<file path="config.mk">
export PLATFORM = asap7
export DESIGN_NAME = alarm_bank
export DESIGN_NICKNAME = d
export VERILOG_FILES = /design/src/rtl/alarm_bank.sv
export SDC_FILE = /design/constraint.sdc
export NUM_CORES = 1
export LEC_CHECK = 0
export ABC_AREA = 0
export BUFFER_PORTS_ARGS = -buffer_cell BUFx2_ASAP7_75t_R
export CAP_MARGIN = 20
export CORE_MARGIN = 1.2
export CORE_UTILIZATION = 35
export CORNER = BC
export DETAILED_ROUTE_END_ITERATION = 10
export MAX_ROUTING_LAYER = M5
export SYNTH_ARGS = -nofsm -noshare
export SYNTH_HDL_FRONTEND = slang
export SYNTH_SLANG_ARGS = --single-unit
</file>
<file path="constraint.sdc">
# times in ps, capacitances in fF
create_clock -name clk -period 290 [get_ports clk]
set_clock_uncertainty 5 [all_clocks]
set_input_delay 14.5 -clock clk [delete_from_list [all_inputs] [get_ports clk]]
set_output_delay 14.5 -clock clk [all_outputs]
set_load 5 [all_outputs]
</file>
<file path="src/rtl/alarm_bank.sv">
// Multi-channel BCD alarm comparator with sticky flags and a masked, registered irq.
// Optional snooze support is built when ALARM_SNOOZE_EN is defined.
module alarm_bank #(
  parameter int NUM_ALARMS = 4,
  parameter int SEL_W      = 2,
  parameter int SNOOZE_MIN = 5
) (
  input  logic                  clk,
  input  logic                  rst,
  input  logic                  wr_en,
  input  logic [SEL_W-1:0]      wr_sel,
  input  logic [1:0]            wr_field,
  input  logic [7:0]            wr_data,
  input  logic [7:0]            real_min,
  input  logic [7:0]            real_hour,
  input  logic [7:0]            real_day,
  input  logic [3:0]            real_weekday,
  input  logic [NUM_ALARMS-1:0] clr,
  input  logic [NUM_ALARMS-1:0] snooze_req,
  input  logic [NUM_ALARMS-1:0] irq_mask,
  output logic [NUM_ALARMS-1:0] alarm_flag,
  output logic                  irq
);

`ifdef ALARM_SNOOZE_EN
  typedef enum logic [1:0] {DISARMED, ARMED, FIRED, SNOOZE} state_t;
`else
  typedef enum logic [1:0] {DISARMED, ARMED, FIRED} state_t;
`endif

  logic [NUM_ALARMS-1:0] w_flag;
  logic                  r_irq;

`ifdef ALARM_SNOOZE_EN
  logic [6:0] r_minPrev;
  logic       w_tick;
  logic       w_unused;

  assign w_tick   = (real_min[6:0] != r_minPrev);
  assign w_unused = ^{real_min[7], real_hour[7:6], real_day[7:6], real_weekday[3]};

  always_ff @(posedge clk or posedge rst) begin
    if (rst) r_minPrev <= '0;
    else     r_minPrev <= real_min[6:0];
  end
`else
  logic w_unused;
  assign w_unused = ^{real_min[7], real_hour[7:6], real_day[7:6], real_weekday[3], snooze_req};
`endif

  for (genvar g = 0; g < NUM_ALARMS; g++) begin : gCh
    logic       r_minEn, r_hourEn, r_dayEn, r_wdEn;
    logic [6:0] r_minVal;
    logic [5:0] r_hourVal, r_dayVal;
    logic [2:0] r_wdVal;
    logic       r_matchQ, r_flag;
    state_t     r_state;
`ifdef ALARM_SNOOZE_EN
    logic [5:0] r_snoozeCnt;
`endif
    logic w_wrHit, w_minOn, w_minOff, w_match, w_fire, w_clrHit;
    logic w_minEq, w_hourEq, w_dayEq, w_wdEq;

    // Out-of-range selects can never equal a channel index, so they are dropped here.
    assign w_wrHit  = wr_en && (wr_sel == SEL_W'(g));
    assign w_minOn  = w_wrHit && (wr_field == 2'd0) && wr_data[7];
    assign w_minOff = w_wrHit && (wr_field == 2'd0) && !wr_data[7];

    assign w_minEq  = (r_minVal  == real_min[6:0]);
    assign w_hourEq = (r_hourVal == real_hour[5:0]);
    assign w_dayEq  = (r_dayVal  == real_day[5:0]);
    assign w_wdEq   = (r_wdVal   == real_weekday[2:0]);

    always_ff @(posedge clk or posedge rst) begin
      if (rst) begin
        r_minEn   <= 1'b0;
        r_minVal  <= '0;
        r_hourEn  <= 1'b0;
        r_hourVal <= '0;
        r_dayEn   <= 1'b0;
        r_dayVal  <= '0;
        r_wdEn    <= 1'b0;
        r_wdVal   <= '0;
      end else if (w_wrHit) begin
        case (wr_field)
          2'd0:    {r_minEn, r_minVal}   <= wr_data;
          2'd1:    {r_hourEn, r_hourVal} <= {wr_data[7], wr_data[5:0]};
          2'd2:    {r_dayEn, r_dayVal}   <= {wr_data[7], wr_data[5:0]};
          default: {r_wdEn, r_wdVal}     <= {wr_data[7], wr_data[2:0]};
        endcase
      end
    end

    // Day/weekday qualify only when hour is enabled; with both, either one may match.
    always_comb begin
      w_match = 1'b0;
      if (r_minEn) begin
        if (!r_hourEn)                w_match = w_minEq;
        else if (r_dayEn && r_wdEn)   w_match = w_minEq && w_hourEq && (w_dayEq || w_wdEq);
        else if (r_dayEn)             w_match = w_minEq && w_hourEq && w_dayEq;
        else if (r_wdEn)              w_match = w_minEq && w_hourEq && w_wdEq;
        else                          w_match = w_minEq && w_hourEq;
      end
    end

`ifdef ALARM_SNOOZE_EN
    assign w_fire   = w_match && !r_matchQ && (r_state == ARMED || r_state == FIRED);
    assign w_clrHit = clr[g] && (r_state == FIRED || r_state == SNOOZE);
`else
    assign w_fire   = w_match && !r_matchQ && (r_state == ARMED || r_state == FIRED);
    assign w_clrHit = clr[g] && (r_state == FIRED);
`endif

    // Priority: disable write, snooze cancel, arm, fire/expiry (set beats clear), clear, snooze.
    always_ff @(posedge clk or posedge rst) begin
      if (rst) begin
        r_state  <= DISARMED;
        r_flag   <= 1'b0;
        r_matchQ <= 1'b0;
`ifdef ALARM_SNOOZE_EN
        r_snoozeCnt <= '0;
`endif
      end else begin
        r_matchQ <= w_wrHit ? 1'b0 : w_match;
        if (w_minOff) begin
          r_state <= DISARMED;
          r_flag  <= 1'b0;
        end
`ifdef ALARM_SNOOZE_EN
        else if (w_wrHit && r_state == SNOOZE) begin
          r_state <= ARMED;
        end
`endif
        else if (w_minOn && r_state == DISARMED) begin
          r_state <= ARMED;
        end else if (w_fire) begin
          r_state <= FIRED;
          r_flag  <= 1'b1;
        end
`ifdef ALARM_SNOOZE_EN
        else if (r_state == SNOOZE && w_tick && r_snoozeCnt == 6'd1) begin
          r_state     <= FIRED;
          r_flag      <= 1'b1;
          r_snoozeCnt <= '0;
        end
`endif
        else if (w_clrHit) begin
          r_state <= ARMED;
          r_flag  <= 1'b0;
        end
`ifdef ALARM_SNOOZE_EN
        else if (r_state == SNOOZE && w_tick) begin
          r_snoozeCnt <= r_snoozeCnt - 6'd1;
        end else if (r_state == FIRED && snooze_req[g]) begin
          r_state     <= SNOOZE;
          r_flag      <= 1'b0;
          r_snoozeCnt <= 6'(SNOOZE_MIN);
        end
`endif
      end
    end

    assign w_flag[g] = r_flag;
  end

  always_ff @(posedge clk or posedge rst) begin
    if (rst) r_irq <= 1'b0;
    else     r_irq <= |(w_flag & irq_mask);
  end

  assign alarm_flag = w_flag;
  assign irq        = r_irq;

endmodule

</file>
==> results by stage, run 1 <==
Synth:
- The post-synthesis sequential area ratio is 47.0%.
- Counting every instance in the synthesized netlist gives 611.
- For this run, the number of Yosys warnings is 1.
- After synthesis the cells add up to 97.6 um2.
- The average instance in the mapped netlist occupies between 0.15 and 0.2 um2.
- Synthesis instantiated 37 different standard cells from the library.
- The post-synthesis register bit count is 121.

Placement:
- The total placed cells including tap cells is 870.
- The final HPWL from detailed placement is 1320 um.
- The routability congestion estimate from global placement is 0.574.
- The count of port buffers added during placement is between 40 and 50.
- Timing analysis after detailed placement gives a worst setup slack of roughly 96 ps.

Die:
- The area of the die is 365 um2.
- The row count is 61.
- Measured along the x axis, the die boundary spans 19.1 um.
- The core box area is 274 um2.
- The vertical die dimension is 19.1 um.
- In this run the count of I/O pins placed on the die edge is 60.
- The initial core utilization is 35.6%.

STA:
- The number of max-slew violations in the final report is 0.
- The setup slack of the critical path after layout is ~82 ps.
- The final cycle utilization of the critical path is 71.6%.
- The final setup TNS is 0 ps.
- The final critical path time including I/O delays and setup is ~210 ps.
- The worst pin sits at a relative slew slack of 56.5%.
- Setup repair after global routing left no endpoint under its margin.
- The number of endpoints with negative hold slack in the final report is 0.
- Based on the critical path, the design can be clocked at up to 4820 MHz.
- The transition time of the tightest slew-check pin is 139 ps.
- Setup violations remaining at the end of the flow were counted as 0.

Routing:
- The count of unresolved DRC violations after routing is 0.
- The mean routed wirelength per cell is a little over 2 um.
- The M2 layer wirelength in the final routing is 871 um.
- Detailed routing placed a total of 895 um of wire on M3.
- The routed wire length is 1950 um.
- The detailed router finished its first iteration with around 150 violations.
- The detailed-router iteration count before antenna repair is 4.
- The total number of vias is 6282.
- Summed over all nets, wire length on M4 after detailed routing comes to between 100 and 150 um.
- The post-route antenna net violation count is 0.
- Dividing the detail-routed via count by the number of cells gives 6.56.

Clocking:
- The clock passes through at most 2 buffers.
- The post-CTS setup buffer count is 0.
- TritonCTS built the clock tree.
- The cell at the root of the clock tree is BUFx4_ASAP7_75t_R.
- Buffers inserted during clock tree synthesis total 17.
- The clock reaches the later pin of the worst-skew pair after 63 ps.
- Clock-pin slew was measured on the worst setup and hold paths at 14 ps.
- The number of sinks on the clock net is 121.
- The H-tree was split into 4 levels.

Global routing:
- The global-route wire length before repair is 3040 um.
- Entering global routing, the biggest net connects 54 pins.
- The global-route congestion overflow total is 0.
- The number of global-route vias before repair came to 5509.
- The global-route total usage across every layer is 8.69%.

Run:
- Max-cap violations in this run came to 0.

Power and ir drop:
- The standby leakage power is ~64 nW.
- The internal power is 1.63 mW.
- The highest ir drop seen on vdd is a little under 10 mV.
- The power density of the placed cells is 19700 mW/mm2.
- The power share of the combinational group is ~30%.
- The clock network fraction of design power is 31.7%.
- The power share of the sequential group is 38.4%.
- The overall power after layout is 2.30 mW.
- The switching power summed over all nets is 0.674 mW.
- The switching fraction of total power is about 29%.

Setup path:
- The category of the most critical setup path is register to register.
- STA classifies the critical path endpoint as a register.
- The setup check on the worst reg-to-reg path leaves a slack of between 80 and 90 ps.
- Walking the worst path, the cells encountered are XNOR2x1 > OR4x1 > OR4x1 > OR3x1 > OAI22x1 > BUFx2.
- For this run, the slowest stage of the critical path takes just under 50 ps.
- The library cell appearing most often on the critical path is OR4x1_ASAP7_75t_R.
- The top fanout value on the critical path is 3.
- The critical path required time is 332 ps.
- The worst setup path is launched from a register.
- For the worst flop-to-flop path, the logic depth is 6.
- The slowest cell on the critical path is DFFASRHQNx1_ASAP7_75t_R.
- The startpoint identified for the worst register-to-register timing path is gCh[0].r_minVal[4].
- The arrival time at the worst endpoint is 249 ps.
- The reg-to-reg endpoint is gCh[0].r_state[1].

Layout:
- For this run, the share of the core covered by cells in the final layout is 42.7%.
- For this run, the post-layout net count is between 800 and 900.
- The sequential cell area is 45.9 um2.
- In the final layout, the share of cells above drive strength 1 is 43.2%.
- In the final layout, the multi-input gates occupy 47.7 um2.
- The area growth from synthesis to layout is 19.8%.
- In the layout the commonest cells are DFFASRHQNx1_ASAP7_75t_R (121), TIEHIx1_ASAP7_75t_R (121), NAND2x1_ASAP7_75t_R (116).
- The final standard cell count with taps included and fillers excluded is 957.
- Fill cells in the final layout number 1367.
- The total inserted antenna cells is 0.

Worst hold path:
- The startpoint of the lowest-slack hold path is wr_data[4].
- The path with the worst hold slack has its endpoint at gCh[1].r_hourVal[4].
- The worst hold path class is input pin to register.
- The depth of the worst hold-timing path is 4.

Run status:
- The run finished with clean final reports.
[power groups by stage]
stage | Sequential [mW] | Combinational (mW) | Clock, mW
floorplan | 0.890 | 0.590 | 0
global placement | 0.896 | 0.650 | 0
detailed placement | 0.896 | 0.653 | 0
CTS | 0.885 | 0.689 | 0.737
global route | 0.894 | 0.719 | 0.758
finish | 0.884 | 0.688 | 0.730
[kinds of logic (layout without fill, tap and decap cells)]
family,Yosys count,in the layout,synth area share (%)
flops,121,121,47.0
compound gates,149,149,16.1
buf+inv,61,165,4.14
simple gates,190,190,18.0
xor+xnor,89,89,14.7
other cells,1,121,0.0448
[stage by stage]
stage / hold slack [ps] / cell area (um2)
floorplan: 14.1 / 103
global placement: 27.0 / 107
detailed placement: 26.4 / 107
CTS: 0.323 / 117
global route: 0.248 / 117
finish: 0.853 / 117
[registers in the layout, summed over array words and instances, names as in the netlist]
name,flops
gCh.r_state,8
gCh.r_flag,4
gCh.r_wdVal,12
gCh.r_hourEn,4
gCh.r_matchQ,4
gCh.r_dayVal,24
gCh.r_wdEn,4
gCh.r_dayEn,4
gCh.r_minVal,28
gCh.r_hourVal,24
irq,1
gCh.r_minEn,4
[area by class of cell]
class | count | share of cell area, %
clock buffer | 21 | 3.63
clock inverter | 11 | 1.03
inverter | 26 | 0.998
multi-input combinational | 428 | 40.8
sequential | 121 | 39.2
tap | 122 | 3.04
tie | 121 | 4.53
timing repair buffer | 107 | 6.76
[Yosys cell counts (all sizes together)]
cell       instances  area [um2]
NOR2              11        1.02
NOR3               2       0.321
AO22               1       0.131
AOI21              8       0.933
NAND2            117        10.3
OR5                2       0.233
OR3                9       0.787
OAI21              1       0.117
AND2              17        1.49
XOR2              77        12.4
AO32               2       0.262
OAI22              1       0.146
AND3              10       0.991
OA211              9        1.05
AO221              5       0.729
AND5               3       0.525
OR2                4       0.350
OA21             103        10.5
TIEHI              1      0.0437
AOI221             1       0.204
AND4              10        1.02
AOI211             1       0.175
INV               26        1.14
BUF               35        2.90
XNOR2             12        2.00
OR4                5       0.510
AO21              17        1.50
DFFASRHQN        121        45.9
[per-layer routing]
metal  global-route usage [%]  share of wire [%]
M4                       1.58                7.1
M7                          -                  0
M5                       1.69                2.2
M2                       17.4                 45
M3                       12.1                 46
M6                          -                  0
[worst max-delay path: cells and delay by family (launching register included)]
kind                      cells  cell delay [ps]
xor gates and xnor gates      1               19
buffers and inverters         1               15
AOI/OAI and AO/OA             1               13
and+or+nand+nor               3               90
DFF                           1               49
[timing repair]
item / CTS / global route
hold buffers: 55 / 0
resized for setup: 0 / 0
hold endpoints to repair: 156 / 0
[worst max path at each step]
stage | startpoint | end | slack (ps) | cells after the start
after floorplan | rst | gCh[0].r_dayEn | 46 | 1
after global placement | wr_sel[0] | gCh[1].r_state[0] | 96 | 6
after detailed placement | wr_sel[0] | gCh[1].r_state[0] | 96 | 6
after CTS | gCh[0].r_minVal[5] | gCh[0].r_state[1] | 83 | 6
after global routing | gCh[0].r_minVal[4] | gCh[0].r_state[1] | 79 | 6
final | gCh[0].r_minVal[4] | gCh[0].r_state[1] | 82 | 6
Note: power is estimated with default switching activity, not from simulation.
==> run 2, diff against run 1 <==
==> constraint.sdc (replaced) <==
# times in ps, capacitances in fF
create_clock -name clk -period 205 [get_ports clk]
set_clock_uncertainty 5 [all_clocks]
set_input_delay 10.25 -clock clk [delete_from_list [all_inputs] [get_ports clk]]
set_output_delay 10.25 -clock clk [all_outputs]
set_load 5 [all_outputs]
==> run 2 against run 1 <==
Non-clock buffer count is 26 higher. Hold slack better by 2.5 ps. Combinational power rose by 45%. Register-to-register slack worse by 79 ps. Highest routed layer unchanged. Sequential power grew 41%.
==> results by stage, run 2 (synthesis gave the netlist of run 1 again) <==
STA:
- The final setup TNS is 0 ps (unchanged).
- The number of endpoints with negative hold slack in the final report is 0 (unchanged).
- The number of max-slew violations in the final report is 0 (unchanged).
- The setup slack of the critical path after layout was 2.88 ps (-79.4 ps).
- The final cycle utilization of the critical path is 98.6% (+27 points).
- Setup repair after global routing could not meet its margin everywhere.
- The maximum clock rate is 4950 MHz (+2.7%).
- The final critical path time including I/O delays and setup is 202 ps (-5.55 ps).
- The transition time of the tightest slew-check pin came to 99.5 ps (-39.8 ps).
- The tightest slew margin relative to the limit is 68.9% (+12 points).
- The final count of negative-setup-slack endpoints came to 0 (unchanged).
- The final hold slack is 3.40 ps (+2.55 ps).

Placement:
- The total placed cells including tap cells is 877 (+0.80%).
- The count of port buffers added during placement is 49 (unchanged).
- The routability congestion estimate from global placement is 0.566 (-1.3%).
- The post-placement setup slack came to 14.0 ps (-82.0 ps).
- The final HPWL from detailed placement was 1340 um (+2.0%).

Die:
- The area of the die is 365 um2 (unchanged).
- The number of top-level pins is 60 (unchanged).
- The core box area is 274 um2 (unchanged).
- The vertical die dimension was 19.1 um (unchanged).
- The initial core utilization is 35.6% (unchanged).
- The row count is 61 (unchanged).
- The horizontal extent of the die is 19.1 um (unchanged).

Setup path:
- The top fanout value on the critical path is 3 (unchanged).
- The arrival time at the worst endpoint is 243 ps (-7 ps).
- By startpoint and endpoint, the worst setup path is classified as register to register.
- STA classifies the critical path startpoint as a register.
- The type of element capturing the critical path is a register.
- The critical path required time is 245 ps (-86 ps).

Layout:
- The largest registers in the layout are gCh.r_minVal: 28 flops, gCh.r_dayVal: 24 flops, gCh.r_hourVal: 24 flops.
- The register name with the most flops is gCh.r_minVal.
- The share of layout cells above drive strength 1 is 45.0% (+1.8 points).
- The final standard cell count with taps included and fillers excluded was 982 (+2.6%).
- The number of flip-flops under the largest register name is 28 (unchanged).
- The synthesis-to-finish area growth is 21.9%.
- The fill cell total of the finished layout is 1339 (-2.0%).
- The net count of the finished layout is 903 (+3.0%).
- The library cells used most frequently in the layout, excluding fill and tap cells, are BUFx2_ASAP7_75t_R (121), DFFASRHQNx1_ASAP7_75t_R (121), TIEHIx1_ASAP7_75t_R (121).
- The total inserted antenna cells is 0 (unchanged).

Clocking:
- The clock transition at the register clock pins on the worst setup and hold paths after CTS is 10 ps (-4 ps).
- The CTS H-tree depth is 4 (unchanged).
- The number of sinks on the clock net is 121 (unchanged).
- The worst-case clock buffer depth is 2 (unchanged).
- The number of CTS-inserted buffers came to 17 (unchanged).
- The CTS tree is done.
- The source-to-sink clock delay at the later pin of the worst-skew pair is 62 ps (about the same).
- The cell at the root of the clock tree is BUFx4_ASAP7_75t_R.

Routing:
- The post-route antenna net violation count is 0 (unchanged).
- The count of unresolved DRC violations after routing is 0 (unchanged).
- The count of routing violations after the opening detailed-route iteration is 134 (-8.8%).
- The total number of vias is 6372 (+1.4%).
- The per-cell via count in the routed design is 6.49 (-1.1%).
- The mean routed wirelength per cell is 2.01 um (-1.2%).
- The detailed-router iteration count before antenna repair was 5 (+1).
- The M3 wire length came to 927 um (+3.6%).
- The M4 routed wirelength is 144 um (+4.3%).
- The M2 layer wirelength in the final routing is 864 um (-0.80%).
- The routed wire length is 1970 um (+1.4%).

Global routing:
- The largest net degree at the start of global routing is 52 (-3.7%).
- The number of global-route vias before repair is 5779 (+4.9%).
- The global-route wire length before repair came to 3090 um (+1.8%).
- The global-route congestion overflow total is 0 (unchanged).
- The global-route total usage across every layer is 8.73% (+0.042 points).

Power and ir drop:
- The power share of the sequential group is 37.7% (-0.7 points).
- The internal power is 2.41 mW (+48%).
- The switching power summed over all nets is 0.915 mW (+36%).
- The switching fraction of total power came to 27.6% (-1.7 points).
- The standby leakage power is 66.6 nW (+3.5%).
- The highest ir drop seen on vdd is 12.9 mV (+34%).
- The clock network fraction of design power is 32.3% (+0.6 points).
- The power density of the placed cells is 27900 mW/mm2 (+42%).
- The power share of the combinational group was 30.0% (about the same).
- The overall power after layout was 3.32 mW (+44%).

Run status:
- The run finished with clean final reports.

Worst hold path:
- The path class of the tightest hold or removal check is input pin to register.

Run:
- The count of max-cap constraint violations came to 0 (unchanged).
run 2: area by class of cell:
| cell class | instances | area, um2 | share of cell area (%) |
|---|---|---|---|
| clock buffer | 27 | 5.15 | 4.32 |
| clock inverter | 4 | 0.306 | 0.257 |
| inverter | 26 | 1.17 | 0.980 |
| multi-input combinational | 428 | 47.7 | 40.1 |
| sequential | 121 | 45.9 | 38.5 |
| tap | 122 | 3.56 | 2.99 |
| tie | 121 | 5.29 | 4.45 |
| timing repair buffer | 133 | 10.0 | 8.41 |
run 2: per-stage QoR:
stage / cell area, um2 / utilization [%]
after global placement: 108 / 39.5
after CTS: 119 / 43.3
after detailed placement: 108 / 39.5
after global routing: 119 / 43.5
after floorplan: 103 / -
final: 119 / 43.5
run 2: path summary, 6_finish.rpt:
kind                                            to  slack [ps]  cells past startpoint               start
worst max-delay path               gCh[1].r_matchQ           3                      6  gCh[1].r_minVal[5]
worst min-delay path             gCh[3].r_state[0]           3                      7              clr[3]
worst max register to register     gCh[1].r_matchQ           3                      6  gCh[1].r_minVal[5]
worst min register to register      gCh[0].r_minEn          35                      1      gCh[0].r_minEn
max in group asynchronous        gCh[3].r_state[1]         146                      7                 rst
min in group asynchronous       gCh[0].r_dayVal[0]           9                      7                 rst
run 2: layer usage:
layer / vias to the layer above / GRT usage (%) / share of wire (%)
M1: 2367 / - / -
M2: 3695 / 17.2 / 44
M3: 274 / 12.5 / 47
M4: 36 / 1.73 / 7.3
M5: 0 / 1.39 / 1.9
M6: 0 / - / 0
M7: - / - / 0
run 2: worst max-delay path: stages, from the launching register on:
cell and delay, ps:
DFFASRHQNx1_ASAP7_75t_R 49, XNOR2x1_ASAP7_75t_R 19, OR5x1_ASAP7_75t_R 33, OR5x1_ASAP7_75t_R 38
INVx1_ASAP7_75t_R 10, OA211x2_ASAP7_75t_R 20, BUFx2_ASAP7_75t_R 13
run 2: repair_timing:
| action | CTS | global route |
|---|---|---|
| resized for setup | 0 | 1 |
| hold buffers | 69 | 1 |
| hold endpoints to repair | 216 | 2 |
| setup buffers | 0 | 4 |
| setup endpoints to repair | 0 | 2 |
run 2: power groups by stage:
stage	combinational (mW)	sequential, mW	clock (mW)
after floorplan	0.835	1.25	0
after global placement	0.923	1.27	0
after detailed placement	0.927	1.27	0
after CTS	0.986	1.25	1.08
after global routing	1.04	1.26	1.11
final	0.997	1.25	1.07
